File: src/rtl/pwm_tick_scheduler.sv
// Four-channel 8-bit PWM generator driven by a prescaled tick enable.
// Duty updates are shadowed and committed only at period boundaries, or at once while idle.
`timescale 1ns/1ps

module pwm_tick_scheduler #(
  parameter int TICK_DIV = 10,
  parameter int NUM_CH   = 4
) (
  input  logic              clockin50mHz,
  input  logic              reset_n,
  input  logic              enable,
  input  logic              cfg_valid,
  output logic              cfg_ready,
  input  logic [1:0]        cfg_channel,
  input  logic [7:0]        cfg_duty,
  output logic [NUM_CH-1:0] pwm_out,
  output logic              tick,
  output logic              period_start,
  output logic [NUM_CH-1:0] pending
);

  localparam logic [15:0] last_count = 16'(TICK_DIV - 1);

  logic [15:0]       count_reg;
  logic [15:0]       count_next;
  logic [7:0]        phase_reg;
  logic [7:0]        phase_next;
  logic              tick_reg;
  logic              period_start_reg;
  logic              wrap_now;
  logic              boundary;
  logic              transfer;
  logic [NUM_CH-1:0] pending_reg;
  logic [NUM_CH-1:0] pwm_reg;

  // The phase steps on the same edge that raises tick, so tick marks the first
  // cycle of each new phase value and period_start the first cycle of phase 0.
  always_comb begin
    wrap_now   = enable && (count_reg == last_count);
    boundary   = wrap_now && (phase_reg == 8'hff);
    count_next = '0;
    phase_next = '0;
    if (enable) begin
      count_next = wrap_now ? 16'd0 : count_reg + 16'd1;
      phase_next = phase_reg + {7'd0, wrap_now};
    end
  end

  always_ff @(posedge clockin50mHz or negedge reset_n) begin
    if (!reset_n) begin
      count_reg        <= '0;
      phase_reg        <= '0;
      tick_reg         <= 1'b0;
      period_start_reg <= 1'b0;
    end else begin
      count_reg        <= count_next;
      phase_reg        <= phase_next;
      tick_reg         <= wrap_now;
      period_start_reg <= boundary;
    end
  end

  // A channel holding an uncommitted update refuses further writes to it.
  assign cfg_ready = ~pending_reg[cfg_channel];
  assign transfer  = cfg_valid & cfg_ready;

  genvar gi;
  generate
    for (gi = 0; gi < NUM_CH; gi++) begin : g_ch
      logic [7:0] shadow_reg;
      logic [7:0] active_reg;
      logic       pending_ch_reg;
      logic       pwm_ch_reg;
      logic       sel;
      logic       commit;

      assign sel    = transfer && (cfg_channel == 2'(gi));
      // Commit reads the pending flag from before this cycle's transfer, so a
      // write landing on the boundary cycle waits for the following boundary.
      assign commit = pending_ch_reg && (boundary || !enable);

      always_ff @(posedge clockin50mHz or negedge reset_n) begin
        if (!reset_n) begin
          shadow_reg     <= '0;
          active_reg     <= '0;
          pending_ch_reg <= 1'b0;
          pwm_ch_reg     <= 1'b0;
        end else begin
          if (sel) begin
            shadow_reg     <= cfg_duty;
            pending_ch_reg <= 1'b1;
          end else if (commit) begin
            pending_ch_reg <= 1'b0;
          end
          if (commit) begin
            active_reg <= shadow_reg;
          end
          pwm_ch_reg <= enable && (phase_reg < active_reg);
        end
      end

      assign pending_reg[gi] = pending_ch_reg;
      assign pwm_reg[gi]     = pwm_ch_reg;
    end
  endgenerate

  assign pwm_out      = pwm_reg;
  assign tick         = tick_reg;
  assign period_start = period_start_reg;
  assign pending      = pending_reg;

endmodule

File: config.mk
export PLATFORM = ihp-sg13g2
export DESIGN_NAME = pwm_tick_scheduler
export DESIGN_NICKNAME = d
export VERILOG_FILES = /design/src/rtl/pwm_tick_scheduler.sv
export SDC_FILE = /design/constraint.sdc
export NUM_CORES = 1
export LEC_CHECK = 0
export BUFFER_PORTS_ARGS = -buffer_cell sg13g2_buf_2
export CORE_MARGIN = 22
export CORE_UTILIZATION = 25
export DETAILED_ROUTE_END_ITERATION = 7
export GPL_TIMING_DRIVEN = 1
export SLEW_MARGIN = 15
export SYNTH_ARGS = -nofsm -noshare
export SYNTH_HDL_FRONTEND = slang
export SYNTH_SLANG_ARGS = --single-unit
File: constraint.sdc
create_clock -name clockin50mHz -period 1.6 [get_ports clockin50mHz]
set_input_delay 0.24 -clock clockin50mHz [delete_from_list [all_inputs] [get_ports clockin50mHz]]
set_output_delay 0.24 -clock clockin50mHz [all_outputs]
set_load 0.02 [all_outputs]
==> flow_summary.ini, run 1 <==
[run_status]
run_status = complete, but fails checks
violations = max-fanout violations

[clock_network]
ctsLongestPathBuffers = 2
clk_pin_slew_ns = 0.03
clock-sinks = 98
cts_buffers = 17
htreeDepth = 4
clock_latency_ns = 0.30
root_buffer = buf_8
cts_tree = done

[layout]
area_growth_pct = 11.3
fin_nets = 485
final_cell_mix = 96 x dfrbpq_1, 66 x mux2_1, 44 x buf_1
drive_above_1_share_pct = 12.4
stdcell_area_mm2 = 0.00959
instances_no_fill = 483
final_common_cell = dfrbpq_1
num_antenna_cells = 0

[floorplan]
start_util_pct = 25.6
rows = 48
die_w_um = 230
tap_cells = 0
dieArea_mm2 = 0.0527
pin_count = 25
die_h_um = 230
core_mm2 = 0.0336

[flow_run]
timing.max_cap.violations = 0

[route]
vias = 3021
vias_per_cell = 6.25
ant_nets = 0
drt_iter0_drc = 127
route.detailed.drc = 0
wl_mm = 13.7
drtPass1Iterations = 4
routedWlPerCell_um = 28.4

[synth]
yosysTopAreaCell = dfrbpq_1
synth_cells = 411
synth_compound_area_share_pct = 5.20
synthXorXnorAreaFrac_pct = 3.37
yosys.area_share.simple_pct = 13.7
yosysUniqueCellTypes = 31
yosys-top-cells-area = dfrbpq_1 56%, mux2_1 14%, buf_8 3.8%
ys_warn_count = 1
ys.flop_type = dfrbpq_1
synthesis.area_mm2 = 0.00862
synth_fp_nets = 425
synth_seq_cells = 98
synth_comb_area_leader = multiplexers
syn_avg_cell_area_um2 = 21.0
ys_seq_area_share_pct = 55.7
synthMuxAreaShare_pct = 14.3
synth_top_area_share_pct = 55.7

[place]
placedInstanceArea_mm2 = 0.00871
post-dp-hpwl_mm = 10.4
portBuffers = 24
routabilityCongestion = 0.487
dpl.cell_count = 447

[worst_setup_path]
worstPathCellList = nor4_2 > nand4_1 > buf_2 > nor4_2 > nand4_1 > buf_4 > a21oi_2 > buf_8 > mux2_1
cp.required_ns = 1.77
start_kind = flip-flop
path_delay_family = simple AND/OR/NAND/NOR gates
cpPeakStageDelay_ns = 0.18
cp_max_fo = 8
arrival_ns = 1.66
end_kind = flip-flop
crit_type = flip-flop to flip-flop
cp_slowest_cell = dfrbpq_1
crit_buf_inv = 3

[sta]
tightest_slew_ns = 0.301
maxSlewViolCount = 0
fin_crit_ns = 1.49
slew_headroom_pct = 88.0
hold_viol_final = 0
setup_violations = 0
whs_ns = 0.155
finalClockSkew_ns = 0.0104
timing.fmax_ghz = 0.671
fin_crit_sh_pct = 93.2
drv_fanout = 1

[grt]
grt_overflow = 0
grt_usage_pct = 3.67
antenna_found_initial = 0
grt_first_pass_wirelength_mm = 21.7
grt_max_degree = 17
grt_pass1_vias = 3193

[pwr]
ir_drop_uv = 9190
p_leak_uw = 1.57
power.density_mw_per_mm2 = 764

[min_path]
hold_path.class = input port to flip-flop
==> kinds of logic after synthesis <==
kind of cell / after synthesis
buffers and inverters: 57
AND/OR/NAND/NOR: 126
multiplexers: 67
flip-flops: 98
AO/OA/AOI/OAI: 43
XOR/XNOR: 20
==> final timing paths <==
| kind | endpoint | cells past startpoint | startpoint | slack [ns] |
|---|---|---|---|---|
| worst max-delay path | g_ch[0].active_reg[2] | 9 | count_reg[2] | 0.11 |
| worst min-delay path | g_ch[2].shadow_reg[5] | 2 | cfg_duty[5] | 0.15 |
| worst max register to register | g_ch[0].active_reg[2] | 9 | count_reg[2] | 0.11 |
| worst min register to register | g_ch[3].active_reg[2] | 1 | g_ch[3].shadow_reg[2] | 0.31 |
| max in group asynchronous | phase_reg[4] | 3 | reset_n | 0.94 |
| min in group asynchronous | g_ch[2].active_reg[3] | 2 | reset_n | 0.31 |
==> cells in the mapped netlist, types with 2 or more instances <==
library cell	n
o21ai_1	21
nand3b_1	2
buf_1	18
xnor2_1	13
nor4_1	6
buf_8	14
a21oi_2	4
nor4_2	3
xor2_1	7
mux2_1	66
nor3_1	2
a22oi_1	6
and2_1	24
a21oi_1	7
inv_1	21
nor2_1	12
nand4_1	8
buf_4	3
nor2b_1	20
nand3_1	10
nand2b_1	19
dfrbpq_1	98
nand2_1	16
a221oi_1	4
==> worst reg2reg max path: cells and delay by family, from the launching register on <==
| kind | cells | stage delay [ns] |
|---|---|---|
| AO/OA/AOI/OAI | 1 | 0.09 |
| buffers and inverters | 3 | 0.36 |
| AND/OR/NAND/NOR | 4 | 0.57 |
| flip-flops | 1 | 0.18 |
| multiplexers | 1 | 0.16 |
==> repair_timing <==
item	in CTS	in global routing
hold endpoints to repair	0	0
setup buffers	0	5
hold buffers	0	0
gates resized for setup	0	3
endpoints found under the setup margin	0	32
==> power breakdown <==
group | switching (µW) | internal [µW]
Sequential | 264 | 4060
Combinational | 276 | 463
Clock | 732 | 1520
Total | 1270 | 6050
==> final cells by class <==
| cell class | count | area, µm² |
|---|---|---|
| fillers | 2192 | 24000 |
| flip-flops and latches | 98 | 4800 |
| multi-input cells | 256 | 3160 |
| clock buffers | 17 | 749 |
| repair buffers | 77 | 682 |
| inverters | 21 | 114 |
| clock inverters | 14 | 76.2 |
==> per-stage QoR <==
step	util, %	TNS [ns]	worst slack [ns]	power, µW
after global placement	25.9	0	0.0553	5060
after detailed placement	25.9	0	0.0534	5100
after CTS	28.4	0	0.0295	7370
after global routing	28.5	-0.0134	-0.00672	7580
final	28.5	0	0.109	7320
after floorplan	-	0	0.0230	4850
==> per-layer routing <==
metal / track usage, % / wire length [µm]
Metal2: 8.92 / 7280
Metal3: 6.06 / 6110
Metal4: 0 / 286
Metal5: 0 / 26
(Power assumes the default switching activity.)
==> run 2, diff against run 1 <==
REMOVE_ABC_BUFFERS = 1   (was default)
TNS_END_PERCENT = 5   (was default)
==> run 2 against run 1 <==
  * The run still ends with max-fanout violations unresolved
  * Clock skew shrank 0.0033 ns
  * Clock-buffer cell count is the same
  * Final cell count unchanged
  * Routed wire length fell by 1.4%
  * Critical path type unchanged
  * Critical endpoint is now g_ch[3].active_reg[0]
  * Largest power group unchanged
  * Highest routed layer is now Metal4
==> flow_summary.ini, run 2 (synthesis gave the netlist of run 1 again) <==
[floorplan]
pin_count = 25
tap_cells = 0
dieArea_mm2 = 0.0527
die_h_um = 230
start_util_pct = 25.6
core_mm2 = 0.0336
die_w_um = 230
rows = 48

[worst_setup_path]
path_depth = 9
crit-reg2reg-launch = count_reg[5]
worstRegToRegCells = 9
worstPathCellList = nor4_2 > nand4_1 > buf_2 > nor4_2 > nand4_1 > buf_4 > a21oi_2 > buf_8 > mux2_1
cpPeakStageDelay_ns = 0.22
cp-startpoint = count_reg[5]
cp_max_fo = 6
end_kind = flip-flop
cp.required_ns = 1.77
cp_slowest_cell = dfrbpq_1
path_delay_family = simple AND/OR/NAND/NOR gates
crit_buf_inv = 3
start_kind = flip-flop
arrival_ns = 1.66
crit_type = flip-flop to flip-flop

[pwr]
intPower_uw = 6050
ir_drop_uv = 8460
switching_share_pct = 17.2
power.switching_uw = 1260
p_leak_uw = 1.56
power_uw = 7310
combinationalPowerShare_pct = 10.2
power.density_mw_per_mm2 = 762
clkPwrFrac_pct = 30.8
p_seq_share_pct = 59.1

[route]
ant_nets = 0
vias = 3033
routedWlPerCell_um = 28.0
wl_mm = 13.5
drtPass1Iterations = 4
vias_per_cell = 6.28
route.detailed.drc = 0
drt_iter0_drc = 119

[run_status]
run_status = complete, but fails checks
violations = max-fanout violations

[place]
post-dp-hpwl_mm = 10.5
dp_slack_ns = 0.0868
portBuffers = 24
routabilityCongestion = 0.480
dpl.cell_count = 448

[layout]
area_growth_pct = 11.3
final_cell_mix = 97 x dfrbpq_1, 66 x mux2_1, 42 x buf_1
fin_nets = 485
instances_no_fill = 483
final_common_cell = dfrbpq_1
drive_above_1_share_pct = 12.6
seq_area_mm2 = 0.00480
multiInputGateArea_mm2 = 0.00316
fillers = 2201
num_antenna_cells = 0
final_util_pct = 28.5

[grt]
grt_usage_pct = 3.60
antenna_found_initial = 0
busiest_layer = Metal2
global_route.usage.metal2_pct = 9.20
grt_max_degree = 17
grt_first_pass_wirelength_mm = 21.5
grt.metal4_usage_pct = 0
grt_overflow = 0
grt_pass1_vias = 3175
metal3_usage_pct = 5.61

[clock_network]
clk_pin_slew_ns = 0.03
cts_tree = done
htreeDepth = 4
root_buffer = buf_8
clock_latency_ns = 0.30
cts-hold-fix-buffers = 0
cts_buffers = 17
ctsLongestPathBuffers = 2
clock-sinks = 98

[min_path]
hold_path.class = input port to flip-flop
min_from = cfg_duty[3]
hold_depth = 2

[sta]
finalClockSkew_ns = 0.00717
tightest_slew_ns = 0.288
setup_violations = 0
fin_crit_ns = 1.49
hold_viol_final = 0
maxSlewViolCount = 0
fin_crit_sh_pct = 92.8
drv_fanout = 1
slew_headroom_pct = 88.5
tns_ns = 0
setup_ws_ns = 0.115
timing.fmax_ghz = 0.673
rsz0062_at_grt = true

[flow_run]
timing.max_cap.violations = 0
==> run 2: cell types whose count changed in the layout (fill, tap and decap cells not counted) <==
cell,change
buf_1,-2
buf_2,+2
dfrbpq_1,+1
dfrbpq_2,-1
==> run 2: final cells by class <==
type / instances / area share [%]
Sequential cell: 98 / 50.1
Multi-Input combinational cell: 256 / 33.0
Clock buffer: 17 / 7.81
Timing Repair Buffer: 77 / 7.15
Inverter: 21 / 1.19
Clock inverter: 14 / 0.795
==> run 2: power groups by stage <==
stage	clock network [µW]	logic, µW	registers, µW
floorplan	0	546	4260
global placement	0	722	4350
detailed placement	0	743	4360
CTS	2280	746	4340
global route	2370	816	4380
finish	2250	744	4320
==> run 2: worst paths after layout <==
check	end	slack (ns)
max	g_ch[3].active_reg[0]	0.11
max in group asynchronous	g_ch[2].shadow_reg[0]	0.91
min	g_ch[3].shadow_reg[3]	0.16
min reg2reg	g_ch[3].shadow_reg[7]	0.32
max reg2reg	g_ch[3].active_reg[0]	0.11
min in group asynchronous	g_ch[2].pending_ch_reg	0.17
==> run 2: metal layers <==
| layer | up-vias | routed length [µm] | share of wire (%) |
|---|---|---|---|
| Metal2 | 1393 | 7430 | 55 |
| Metal3 | 40 | 5780 | 43 |
| Metal4 | 0 | 305 | 2.3 |
| Metal5 | - | 0 | 0 |
| Metal1 | 1600 | - | - |
==> run 2: through the flow <==
step | cell area, µm² | hold WS, ns
5_1_grt | 9590 | 0.131
2_1_floorplan | 8070 | 0.279
3_5_place_dp | 8720 | 0.311
4_1_cts | 9550 | 0.136
6_report | 9590 | 0.159
3_3_place_gp | 8720 | 0.296
==> run 2: repair_timing <==
| item | CTS | global route |
|---|---|---|
| setup endpoints to repair | 0 | 32 |
| endpoints found under the hold margin | 0 | 0 |
| setup buffers | 0 | 4 |
| resized for setup | 0 | 3 |
